$ cat config.mk
export PLATFORM = ihp-sg13g2
export DESIGN_NAME = pipelined_add_sub
export DESIGN_NICKNAME = d
export VERILOG_FILES = /design/src/rtl/alu_pkg.sv /design/src/rtl/add_chunk.sv /design/src/rtl/pipelined_add_sub.sv
export SDC_FILE = /design/constraint.sdc
export NUM_CORES = 1
export LEC_CHECK = 0
export BUFFER_PORTS_ARGS = -buffer_cell sg13g2_buf_1
export CELL_PAD_IN_SITES_DETAIL_PLACEMENT = 1
export CELL_PAD_IN_SITES_GLOBAL_PLACEMENT = 1
export CORE_MARGIN = 17
export CORE_UTILIZATION = 40
export DETAILED_ROUTE_END_ITERATION = 10
export GPL_ROUTABILITY_DRIVEN = 0
export PLACE_DENSITY_LB_ADDON = 0.2
export SETUP_SLACK_MARGIN = 0.05
export SKIP_LAST_GASP = 1
export SLEW_MARGIN = 20
export SYNTH_ARGS = -nofsm -noshare
export SYNTH_HDL_FRONTEND = slang
export SYNTH_SLANG_ARGS = --single-unit
$ cat constraint.sdc
create_clock -name i_CLK -period 4.97 [get_ports i_CLK]
set_clock_uncertainty 0.05 [all_clocks]
set_input_delay 0.994 -clock i_CLK [delete_from_list [all_inputs] [get_ports i_CLK]]
set_output_delay 0.994 -clock i_CLK [all_outputs]
set_load 0.1 [all_outputs]
$ cat src/rtl/alu_pkg.sv
// Shared ALU definitions: opcode encodings, chunk sizing helper and the
// elaboration-time divisibility check used by the pipelined adder.
`ifndef ALU_PKG_SV
`define ALU_PKG_SV

// Stops elaboration when WIDTH cannot be split evenly into STAGES chunks.
`define ALU_CHECK_DIV(W, S) \
  if (((W) % (S)) != 0) begin : g_bad_div \
    $error("pipelined_add_sub: WIDTH must be divisible by STAGES"); \
  end

package alu_pkg;

  localparam logic ALU_OP_ADD = 1'b0;
  localparam logic ALU_OP_SUB = 1'b1;

  function automatic int unsigned chunk_w(input int unsigned width, input int unsigned stages);
    return width / stages;
  endfunction

endpackage

`endif

$ cat src/rtl/add_chunk.sv
// CW-bit combinational ripple adder slice; also exposes the carry into its
// top bit so the most significant slice can derive signed overflow.
module add_chunk #(
  parameter int unsigned CW = 8
) (
  input  logic [CW-1:0] a,
  input  logic [CW-1:0] b,
  input  logic          cin,
  output logic [CW-1:0] s,
  output logic          cout,
  output logic          c_msb_in
);

  logic [CW:0] sum_c;

  assign sum_c    = {1'b0, a} + {1'b0, b} + {{CW{1'b0}}, cin};
  assign s        = sum_c[CW-1:0];
  assign cout     = sum_c[CW];
  // Sum bit = a ^ b ^ carry-in, so the carry into the top bit falls out directly.
  assign c_msb_in = s[CW-1] ^ a[CW-1] ^ b[CW-1];

endmodule

$ cat src/rtl/pipelined_add_sub.sv
// Pipelined two's-complement adder/subtractor: one CW-bit carry chunk per
// stage, operands skewed in and sums deskewed out, flags on the last stage.
module pipelined_add_sub
  import alu_pkg::*;
#(
  parameter int unsigned WIDTH  = 32,
  parameter int unsigned STAGES = 4
) (
  input  logic             i_CLK,
  input  logic             i_RST,
  input  logic             i_STALL,
  input  logic             i_FLUSH,
  input  logic             i_VALID,
  input  logic             i_SUB,
  input  logic [WIDTH-1:0] i_A,
  input  logic [WIDTH-1:0] i_B,
  output logic [WIDTH-1:0] o_S,
  output logic             o_C,
  output logic             o_V,
  output logic             o_Z,
  output logic             o_VALID
);

  localparam int unsigned CW = chunk_w(WIDTH, STAGES);

  `ALU_CHECK_DIV(WIDTH, STAGES)

  logic ovf_d, ovf_q;
  logic zero_d, zero_q;

  for (genvar k = 0; k < STAGES; k++) begin : g_stage
    localparam int unsigned IN_W = WIDTH - k * CW;
    localparam int unsigned LO_W = (k + 1) * CW;

    logic [IN_W-1:0] a_in;
    logic [IN_W-1:0] b_in;
    logic            cin;
    logic            vin;
    logic [CW-1:0]   s_c;
    logic            cout_c;
    logic [LO_W-1:0] s_d;
    logic [LO_W-1:0] s_q;
    logic            v_q;
    logic            c_q;

    if (k == 0) begin : g_head
      assign a_in = i_A;
      assign b_in = (i_SUB == ALU_OP_ADD) ? i_B : ~i_B;
      assign cin  = (i_SUB == ALU_OP_SUB);
      assign vin  = i_VALID;
      assign s_d  = s_c;
    end else begin : g_body
      assign a_in = g_stage[k-1].g_fwd.a_q;
      assign b_in = g_stage[k-1].g_fwd.b_q;
      assign cin  = g_stage[k-1].c_q;
      assign vin  = g_stage[k-1].v_q;
      assign s_d  = {s_c, g_stage[k-1].s_q};
    end

    if (k == STAGES - 1) begin : g_tail
      logic cmsb_c;

      add_chunk #(.CW(CW)) u_chunk (
        .a        (a_in[CW-1:0]),
        .b        (b_in[CW-1:0]),
        .cin      (cin),
        .s        (s_c),
        .cout     (cout_c),
        .c_msb_in (cmsb_c)
      );

      assign ovf_d  = cout_c ^ cmsb_c;
      assign zero_d = ~|s_d;
    end else begin : g_fwd
      logic              cmsb_unused;
      logic [IN_W-CW-1:0] a_q;
      logic [IN_W-CW-1:0] b_q;

      add_chunk #(.CW(CW)) u_chunk (
        .a        (a_in[CW-1:0]),
        .b        (b_in[CW-1:0]),
        .cin      (cin),
        .s        (s_c),
        .cout     (cout_c),
        .c_msb_in (cmsb_unused)
      );

      // Upper operand slices ride along until their chunk's carry arrives.
      always_ff @(posedge i_CLK) begin
        if (i_RST) begin
          a_q <= '0;
          b_q <= '0;
        end else if (!i_STALL) begin
          a_q <= a_in[IN_W-1:CW];
          b_q <= b_in[IN_W-1:CW];
        end
      end
    end

    always_ff @(posedge i_CLK) begin
      if (i_RST) begin
        v_q <= 1'b0;
        c_q <= 1'b0;
        s_q <= '0;
      end else begin
        if (i_FLUSH) begin
          v_q <= 1'b0;
        end else if (!i_STALL) begin
          v_q <= vin;
        end
        if (!i_STALL) begin
          c_q <= cout_c;
          s_q <= s_d;
        end
      end
    end
  end

  always_ff @(posedge i_CLK) begin
    if (i_RST) begin
      ovf_q  <= 1'b0;
      zero_q <= 1'b0;
    end else if (!i_STALL) begin
      ovf_q  <= ovf_d;
      zero_q <= zero_d;
    end
  end

  assign o_S     = g_stage[STAGES-1].s_q;
  assign o_C     = g_stage[STAGES-1].c_q;
  assign o_VALID = g_stage[STAGES-1].v_q;
  assign o_V     = ovf_q;
  assign o_Z     = zero_q;

endmodule
$ cat ihp-sg13g2_excerpts/config.mk
# Excerpt of ihp-sg13g2/config.mk
# The design's config.mk overrides what is set with ?=.
export DONT_USE_CELLS += \
sg13g2_lgcp_1 \
sg13g2_sighold \
sg13g2_slgcp_1 \
sg13g2_dfrbp_2
export CORE_MARGIN ?= 17.5
export PLACE_DENSITY ?= 0.65
export MIN_ROUTING_LAYER    ?= Metal2
export MAX_ROUTING_LAYER    ?= Metal5
$ cat ihp-sg13g2_excerpts/tech.lef
# Excerpt of ihp-sg13g2/lef/sg13g2_tech.lef
LAYER Metal1
  TYPE ROUTING ;
  DIRECTION HORIZONTAL ;
  PITCH 0.42 ;
  WIDTH 0.16 ;
END Metal1
LAYER Metal2
  TYPE ROUTING ;
  DIRECTION VERTICAL ;
  PITCH 0.48 ;
  WIDTH 0.20 ;
END Metal2
LAYER Metal3
  TYPE ROUTING ;
  DIRECTION HORIZONTAL ;
  PITCH 0.42 ;
  WIDTH 0.20 ;
END Metal3
LAYER Metal4
  TYPE ROUTING ;
  DIRECTION VERTICAL ;
  PITCH 0.48 ;
  WIDTH 0.20 ;
END Metal4
LAYER Metal5
  TYPE ROUTING ;
  DIRECTION HORIZONTAL ;
  PITCH 0.42 ;
  WIDTH 0.20 ;
END Metal5
# Excerpt of ihp-sg13g2/lef/sg13g2_stdcell.lef
SITE CoreSite
  CLASS CORE ;
  SIZE 0.48 BY 3.78 ;
END CoreSite
$ cat ihp-sg13g2_excerpts/setRC.tcl
# Excerpt of ihp-sg13g2/setRC.tcl
# kohm/um and pF/um, for estimates until the routed wires are extracted.
set_layer_rc -layer Metal2 -resistance 2.53519E-03 -capacitance 1.69121E-04
set_layer_rc -layer Metal3 -resistance 1.54329E-03 -capacitance 1.82832E-04
set_layer_rc -layer Metal4 -resistance 6.31424E-04 -capacitance 1.66454E-04
set_layer_rc -layer Metal5 -resistance 6.84051E-04 -capacitance 8.57431E-05
set_wire_rc -signal -resistance 2.07259E-03 -capacitance 1.73072E-04
set_wire_rc -clock -resistance 2.48603E-03 -capacitance 1.44812E-04
$ cat ihp-sg13g2_excerpts/cells.lib
/* Excerpt of the cell library that the flow read, with its values unchanged. Cells: for some kinds
   of gate, the type with the most total area after synthesis. It also covers part of the worst
   setup path after layout. Some of that path's arcs have their delay table, with only the index
   points near the path's slews and loads. Where several tables fit an arc's edges, the slowest sets
   its delay; tables that set no delay on this path are left out. The other tables are samples, cut
   to their first index points. Other cells, attributes and tables are omitted. */
/* ihp-sg13g2/lib/sg13g2_stdcell_typ_1p20V_25C.lib */
library (sg13g2_stdcell_typ_1p20V_25C) {
  delay_model : table_lookup;
  capacitive_load_unit (1,pf);
  leakage_power_unit : "1pW";
  time_unit : "1ns";
  voltage_unit : "1V";
  input_threshold_pct_fall : 50;
  input_threshold_pct_rise : 50;
  nom_temperature : 25;
  nom_voltage : 1.2;
  output_threshold_pct_fall : 50;
  output_threshold_pct_rise : 50;
  slew_lower_threshold_pct_fall : 20;
  slew_lower_threshold_pct_rise : 20;
  slew_upper_threshold_pct_fall : 80;
  slew_upper_threshold_pct_rise : 80;
  operating_conditions (sg13g2_stdcell_typ_1p20V_25C) {
    process : 1;
    temperature : 25;
    voltage : 1.2;
  }
  power_lut_template (POWER_7x7ds1) {
    variable_1 : input_transition_time;
    variable_2 : total_output_net_capacitance;
  }
  lu_table_template (TIMING_DELAY_7x7ds1) {
    variable_1 : input_net_transition;
    variable_2 : total_output_net_capacitance;
  }
  power_lut_template (passive_POWER_7x1ds1) {
    variable_1 : input_transition_time;
  }
  cell (sg13g2_a21oi_1) {
    area : 9.072;
    cell_leakage_power : 114.477;
    pin (Y) {
      direction : "output";
      function : "!((A1*A2)+B1)";
    }
    pin (A1) {
      direction : "input";
      capacitance : 0.00301392;
    }
    pin (A2) {
      direction : "input";
      capacitance : 0.00304949;
    }
    pin (B1) {
      direction : "input";
      capacitance : 0.00287829;
    }
  }
  cell (sg13g2_a21oi_2) {
    area : 14.5152;
    pin (Y) {
      direction : "output";
      function : "!((A1*A2)+B1)";
      timing () {
        related_pin : "A1";
        timing_sense : negative_unate;
        timing_type : combinational;
        cell_rise (TIMING_DELAY_7x7ds1) {
          index_1 ("0.0186, 0.0966");
          index_2 ("0.001, 0.0468");
          values ( \
            "0.0426892, 0.17852", \
            "0.0672979, 0.210893" \
          );
        }
      }
    }
    pin (A1) {
      direction : "input";
      capacitance : 0.00581304;
    }
    pin (A2) {
      direction : "input";
      capacitance : 0.00608028;
    }
    pin (B1) {
      direction : "input";
      capacitance : 0.00564011;
    }
  }
  cell (sg13g2_and2_1) {
    area : 9.072;
    pin (X) {
      direction : "output";
      function : "(A*B)";
      timing () {
        related_pin : "B";
        timing_sense : positive_unate;
        timing_type : combinational;
        cell_fall (TIMING_DELAY_7x7ds1) {
          index_1 ("0.174, 0.3294");
          index_2 ("0.001, 0.0234");
          values ( \
            "0.120862, 0.179861", \
            "0.154212, 0.216689" \
          );
        }
      }
    }
    pin (A) {
      direction : "input";
      capacitance : 0.00254256;
    }
    pin (B) {
      direction : "input";
      capacitance : 0.00253612;
    }
  }
  cell (sg13g2_buf_1) {
    area : 7.2576;
    cell_leakage_power : 110.317;
    pin (X) {
      direction : "output";
      function : "A";
      timing () {
        related_pin : "A";
        timing_sense : positive_unate;
        timing_type : combinational;
        cell_rise (TIMING_DELAY_7x7ds1) {
          index_1 ("0.0186, 0.0966, 0.174");
          index_2 ("0.0234, 0.039");
          values ( \
            "0.115315, 0.158891", \
            "0.149228, 0.192875", \
            "0.170779, 0.214343" \
          );
        }
      }
    }
    pin (A) {
      direction : "input";
      capacitance : 0.00226339;
    }
  }
  cell (sg13g2_dfrbpq_1) {
    area : 48.9888;
    cell_leakage_power : 510.516;
    pin (Q) {
      direction : "output";
      function : "IQ";
    }
    pin (CLK) {
      direction : "input";
      capacitance : 0.00276968;
      internal_power () {
        rise_power (passive_POWER_7x1ds1) {
          index_1 ("0.0186, 0.0966");
          values ( \
            "0.0110468, 0.0106605" \
          );
        }
      }
    }
    pin (D) {
      direction : "input";
      capacitance : 0.00141962;
    }
    pin (RESET_B) {
      direction : "input";
      capacitance : 0.00508666;
    }
    ff (IQ,IQN) {
      clear : "RESET_B'";
      clocked_on : "CLK";
      next_state : "D";
    }
  }
  cell (sg13g2_nand2_1) {
    area : 7.2576;
    cell_leakage_power : 81.2456;
    pin (Y) {
      direction : "output";
      function : "!(A*B)";
      internal_power () {
        related_pin : "B";
        rise_power (POWER_7x7ds1) {
          index_1 ("0.0186, 0.0966");
          index_2 ("0.001, 0.0234, 0.039");
          values ( \
            "0.00191815, 0.00206323, 0.00203896", \
            "0.00176814, 0.00192937, 0.00193448" \
          );
        }
      }
    }
    pin (A) {
      direction : "input";
      capacitance : 0.00288593;
    }
    pin (B) {
      direction : "input";
      capacitance : 0.00297812;
    }
  }
  cell (sg13g2_xnor2_1) {
    area : 14.5152;
    cell_leakage_power : 194.767;
    pin (Y) {
      direction : "output";
      function : "!(A^B)";
    }
    pin (A) {
      direction : "input";
      capacitance : 0.00562179;
    }
    pin (B) {
      direction : "input";
      capacitance : 0.00508831;
    }
  }
  cell (sg13g2_xor2_1) {
    area : 14.5152;
    pin (X) {
      direction : "output";
      function : "(A^B)";
      timing () {
        related_pin : "A";
        timing_sense : positive_unate;
        timing_type : combinational;
        when : "!B";
        cell_rise (TIMING_DELAY_7x7ds1) {
          index_1 ("0.0186, 0.0966, 0.174");
          index_2 ("0.0234, 0.039");
          values ( \
            "0.20564, 0.296091", \
            "0.241829, 0.332504", \
            "0.266107, 0.356604" \
          );
        }
      }
    }
    pin (A) {
      direction : "input";
      capacitance : 0.00574527;
    }
    pin (B) {
      direction : "input";
      capacitance : 0.00513561;
    }
  }
}
* Cells and area after synthesis, for the excerpt's cell types
Cells by type:
- dfrbpq_1 | number 186, area of all instances 9111.9 µm²
- nand2_1 | number 342, area of all instances 2482.1 µm²
- a21oi_1 | number 198, area of all instances 1796.3 µm²
- xnor2_1 | number 49, area of all instances 711.2 µm²
- buf_1 | number 90, area of all instances 653.2 µm²
- xor2_1 | number 38, area of all instances 551.6 µm²
- and2_1 | number 20, area of all instances 181.4 µm²
- a21oi_2 | number 1, area of all instances 14.5 µm²
- other types (23) | number 238, area of all instances 2323.9 µm²
- all cells | number 1162, area of all instances 17826.1 µm²

* Slew, load and delay along the final worst setup path
Loads are pin plus wire capacitance. Wire resistance can move a delay away from a plain table lookup.
Start of the path: kind input port to flip-flop, input arrival 0.9940 ns
Arc by arc:
- buf_1 | pins A->X, edge in and out rise->rise, wire delay to the input 0.0000 ns, input transition 0.0000 ns, output load 0.0243 pF, arc delay 0.1097 ns
- buf_1 | pins A->X, edge in and out rise->rise, wire delay to the input 0.0003 ns, input transition 0.1051 ns, output load 0.0293 pF, arc delay 0.1679 ns
- xor2_1 | pins A->X, edge in and out rise->rise, wire delay to the input 0.0002 ns, input transition 0.1254 ns, output load 0.0247 pF, arc delay 0.2582 ns
- or2_1 | pins B->X, edge in and out rise->rise, wire delay to the input 0.0003 ns, input transition 0.2266 ns, output load 0.0170 pF, arc delay 0.1665 ns
- nand4_1 | pins D->Y, edge in and out rise->fall, wire delay to the input 0.0002 ns, input transition 0.0799 ns, output load 0.0152 pF, arc delay 0.2175 ns
- and2_1 | pins B->X, edge in and out fall->fall, wire delay to the input 0.0001 ns, input transition 0.2116 ns, output load 0.0126 pF, arc delay 0.1598 ns
- a21oi_2 | pins A1->Y, edge in and out fall->rise, wire delay to the input 0.0001 ns, input transition 0.0522 ns, output load 0.0084 pF, arc delay 0.0756 ns
- a22oi_1 | pins B2->Y, edge in and out rise->fall, wire delay to the input 0.0001 ns, input transition 0.0670 ns, output load 0.0137 pF, arc delay 0.1090 ns
- nor4_1 | pins B->Y, edge in and out fall->rise, wire delay to the input 0.0002 ns, input transition 0.1044 ns, output load 0.0035 pF, arc delay 0.1672 ns
- nand3b_1 | pins A_N->Y, edge in and out rise->rise, wire delay to the input 0.0000 ns, input transition 0.1299 ns, output load 0.0017 pF, arc delay 0.0996 ns
End of the path: data arrival time 2.5265 ns, data required time 5.1697 ns, slack 2.6432 ns

==> results.rst <==
.. list-table::
   :header-rows: 1

   * - Metric
     - Value
   * - Clock H-tree levels
     - 5
   * - Share of the yosys chip area belonging to registers
     - 51.12%
   * - Maximum cell stage delay along the critical path
     - between 200 and 300 ps
   * - RSZ-0062 raised after global routing
     - no
   * - Run status
     - complete, but fails checks
   * - Drc violations
     - 0
   * - Proportion of total power due to net switching
     - between 10% and 20%
   * - Number of detailed-routing iterations run before antenna repair
     - 4
   * - Worst reg2reg path startpoint
     - g_stage[2].g_fwd.b_q[0]
   * - CP max stage cell
     - sg13g2_xor2_1
   * - Unique masters post-synth
     - 31
   * - Clock latency at the later pin of the worst-skew pair
     - 370 ps
   * - Leading post-synthesis cells by instance count
     - 342 x sg13g2_nand2_1, 198 x sg13g2_a21oi_1, 186 x sg13g2_dfrbpq_1
   * - Number of cells upsized or downsized after cts
     - 0
   * - Top sig layer
     - Metal4
   * - Peak supply drop
     - 5651 uV
   * - Global routing usage summed across all routing layers
     - 7.650%
   * - Number of endpoints with negative hold slack in the final report
     - 0
   * - Avg WL per Cell
     - 23.00 um
   * - Hold WC Path Type
     - flop to flop
   * - Routed wire length
     - roughly 35 mm
   * - Total of endpoints with negative setup slack in the final report
     - 0
   * - Std-Cell Core Area
     - 43810 um2
   * - Width of the die
     - about 250 um
   * - Syn. warnings
     - 1
   * - Post-Syn Area per Cell
     - 15.34 um2
   * - Vias in the first global route
     - about 9000
   * - Most numerous cell in the Yosys netlist
     - sg13g2_nand2_1
   * - First-pass GRT wire length
     - between 50 and 60 mm
   * - Routed length on Metal2
     - 18.24 mm
   * - Initial Utilization
     - 40.69%
   * - Kind of cell with the highest combined delay on the critical path
     - simple AND/OR/NAND/NOR gates
   * - Number of buffer and inverter stages on the critical path
     - 2
   * - Combined area of the multi-input logic cells
     - 7858 um2
   * - Total power
     - 3.812 mW
   * - Total inserted antenna cells
     - 0
   * - Largest area contributor in the netlist
     - sg13g2_dfrbpq_1
   * - Hold buffer count at CTS
     - 0
   * - Total count of max-transition violations in the final report
     - 0
   * - P_leak
     - 1354 nW
   * - Synth-to-layout area growth
     - 19.89%
   * - Power per cell area
     - 178.4 nW/um2
   * - Max transition margin
     - between 80 and 90%
   * - Metal3 layer wire length in the routed design
     - 15.99 mm
   * - Final ANT Viol Nets
     - 0
   * - Full die area
     - 60080 um2
   * - Share of power burned in the clock network
     - 37.5%
   * - Chip Height
     - 245.1 um
   * - TritonCTS buffer count
     - between 40 and 50
   * - Critical Path AT
     - 2530 ps
   * - Routed length on Metal4
     - ~300 um
   * - Clk buf depth
     - 3
   * - Filler Cells Inserted
     - 3073
   * - Tap cells
     - 0
   * - # port buffers
     - 105
   * - Syn Std Cell Area
     - about 18000 um2
   * - Global route total overflow
     - 0
   * - Beginning of the worst hold path
     - o_Z
   * - Critical path cell sequence
     - buf_1 -> buf_1 -> xor2_1 -> or2_1 -> nand4_1 -> and2_1 -> a21oi_2 -> a22oi_1 -> nor4_1 -> nand3b_1
   * - Flip-flop and latch count after synthesis
     - 186
   * - Clock net sink count
     - 186
   * - Clock period minus worst slack
     - 2327 ps
   * - Internal Dissipation
     - 3.149 mW
   * - Largest driver fanout on the critical path
     - 6
   * - Fraction of synthesized cell area taken by the top area cell type
     - 51.12%
   * - Clock tree from TritonCTS
     - built
   * - Flip-flop and latch area
     - 9112 um2
   * - Total number of vias
     - 8034
   * - Top area cells in the synthesized netlist
     - sg13g2_dfrbpq_1 51%, sg13g2_nand2_1 14%, sg13g2_a21oi_1 10%
   * - Min Hold Slack
     - 243.7 ps
   * - Root buffer cell
     - sg13g2_buf_8
   * - Post-detail-place hpwl
     - 27.37 mm
   * - Final-layout setup total negative slack
     - 0 ps
   * - Number of max-fanout violations in the final report
     - 1
   * - Type of the setup path with the least slack
     - input port to flop
   * - Kind of end point of the critical path
     - flop
   * - Number of top-level pins
     - 106
   * - Prevailing post-synth register cell
     - sg13g2_dfrbpq_1
   * - Library cell appearing most often on the critical path
     - sg13g2_buf_1
   * - Kind of start point of the critical path
     - input port
   * - Largest net degree at the start of global routing
     - 17
   * - Mapped Cells
     - 1162
   * - Final #Nets
     - 1567
   * - Layout cell share with drive strength beyond 1
     - 3.398%
   * - Total of max-cap violations
     - 0
   * - Launch point of the critical path
     - i_SUB
   * - Part of the total power dissipated in sequential elements
     - approximately 56%
   * - Maximum clock rate
     - 429.8 MHz
   * - Worst endpoint required time
     - slightly above 5000 ps
   * - Net switching component of the power
     - 661.6 uW
   * - Number of antenna violations at the first check in global routing
     - 0
   * - Row count
     - 55
   * - Failing checks
     - max-fanout violations
   * - Iteration-0 DRC count of the detailed router
     - 332
   * - Clock edge transition at the registers on the reported setup and hold paths
     - 30 ps
   * - Post-CTS setup buffers
     - 0
   * - Actual transition at the worst max-transition pin
     - about 470 ps
   * - Final worst path period share
     - about 47%
   * - Share of power burned in combinational logic
     - 6.6%
   * - Avg Vias per Cell
     - 5.352
[layout make-up]
cell class                 instances  area share (%)
clock buffer                      49           7.038
sequential                       186           42.64
timing repair buffer             196           6.656
tie                              186           6.316
multi-input combinational        861           36.77
clock inverter                     6          0.1528
inverter                          17          0.4330
[cell usage in the layout (no fill, tap or decap), types with 2 or more instances in the layout]
cell,count
sg13g2_and2_1,20
sg13g2_nand2b_1,9
sg13g2_a221oi_1,11
sg13g2_or3_1,10
sg13g2_nor4_1,7
sg13g2_buf_8,33
sg13g2_a22oi_1,10
sg13g2_nor2_1,42
sg13g2_nor2b_1,4
sg13g2_o21ai_1,39
sg13g2_xor2_1,38
sg13g2_and3_1,6
sg13g2_buf_16,16
sg13g2_or2_1,16
sg13g2_a21o_1,13
sg13g2_a21oi_1,198
sg13g2_nor3_1,15
sg13g2_mux2_1,4
sg13g2_nand3b_1,2
sg13g2_nand3_1,14
sg13g2_xnor2_1,49
sg13g2_inv_1,23
sg13g2_buf_1,196
sg13g2_nand2_1,342
sg13g2_dfrbpq_1,186
sg13g2_nand4_1,9
sg13g2_tiehi,186
[cells by family after synthesis]
kind of cell    Yosys count  share of synthesized area (%)
compound gates          272                          14.57
xor+xnor                 87                          7.084
buf+inv                 114                          4.763
flops                   186                          51.12
mux                       4                         0.4071
other cells               1                        0.04071
simple gates            498                          22.02
[routing by layer]
metal	track usage [%]	vias to the layer above
Metal1	-	4474
Metal2	18.27	3513
Metal3	12.88	47
Metal4	0	0
Metal5	0	-
[worst paths after layout]
path                             to  slack (ps)  cells past startpoint
setup / recovery  g_stage[0].s_q[7]        2640                     10
hold / removal                  o_Z         240                      2
setup reg to reg                o_Z        3290                      8
hold reg to reg                 o_Z         240                      2
[tightest hold or removal path: stages, from the launching register on]
cell             delay [ps]
sg13g2_dfrbpq_1         180
sg13g2_nand2_1           40
sg13g2_o21ai_1           40
[stage by stage]
stage	cell area [um2]	setup slack [ps]	utilization, %	cells
floorplan	19170	2674	-	1347
global placement	19840	2364	45.28	1446
detailed placement	19840	2277	45.28	1446
CTS	21370	2673	48.78	1501
global route	21370	2460	48.78	1501
finish	21370	2643	48.78	1501
[flip-flops by register name (all words and copies together) (netlist names)]
name               cells
g_stage.v_q            3
g_stage.g_fwd.a_q     48
g_stage.c_q            3
g_stage.g_fwd.b_q     48
o_S                   32
o_VALID                1
o_Z                    1
o_V                    1
g_stage.s_q           48
o_C                    1
[power groups by stage]
stage | logic (mW) | registers, mW | clock network, mW
floorplan | 0.175 | 2.15 | 0
global placement | 0.248 | 2.15 | 0
detailed placement | 0.253 | 2.15 | 0
CTS | 0.254 | 2.13 | 1.45
global route | 0.288 | 2.14 | 1.52
finish | 0.252 | 2.13 | 1.43
(Power assumes the default switching activity.)
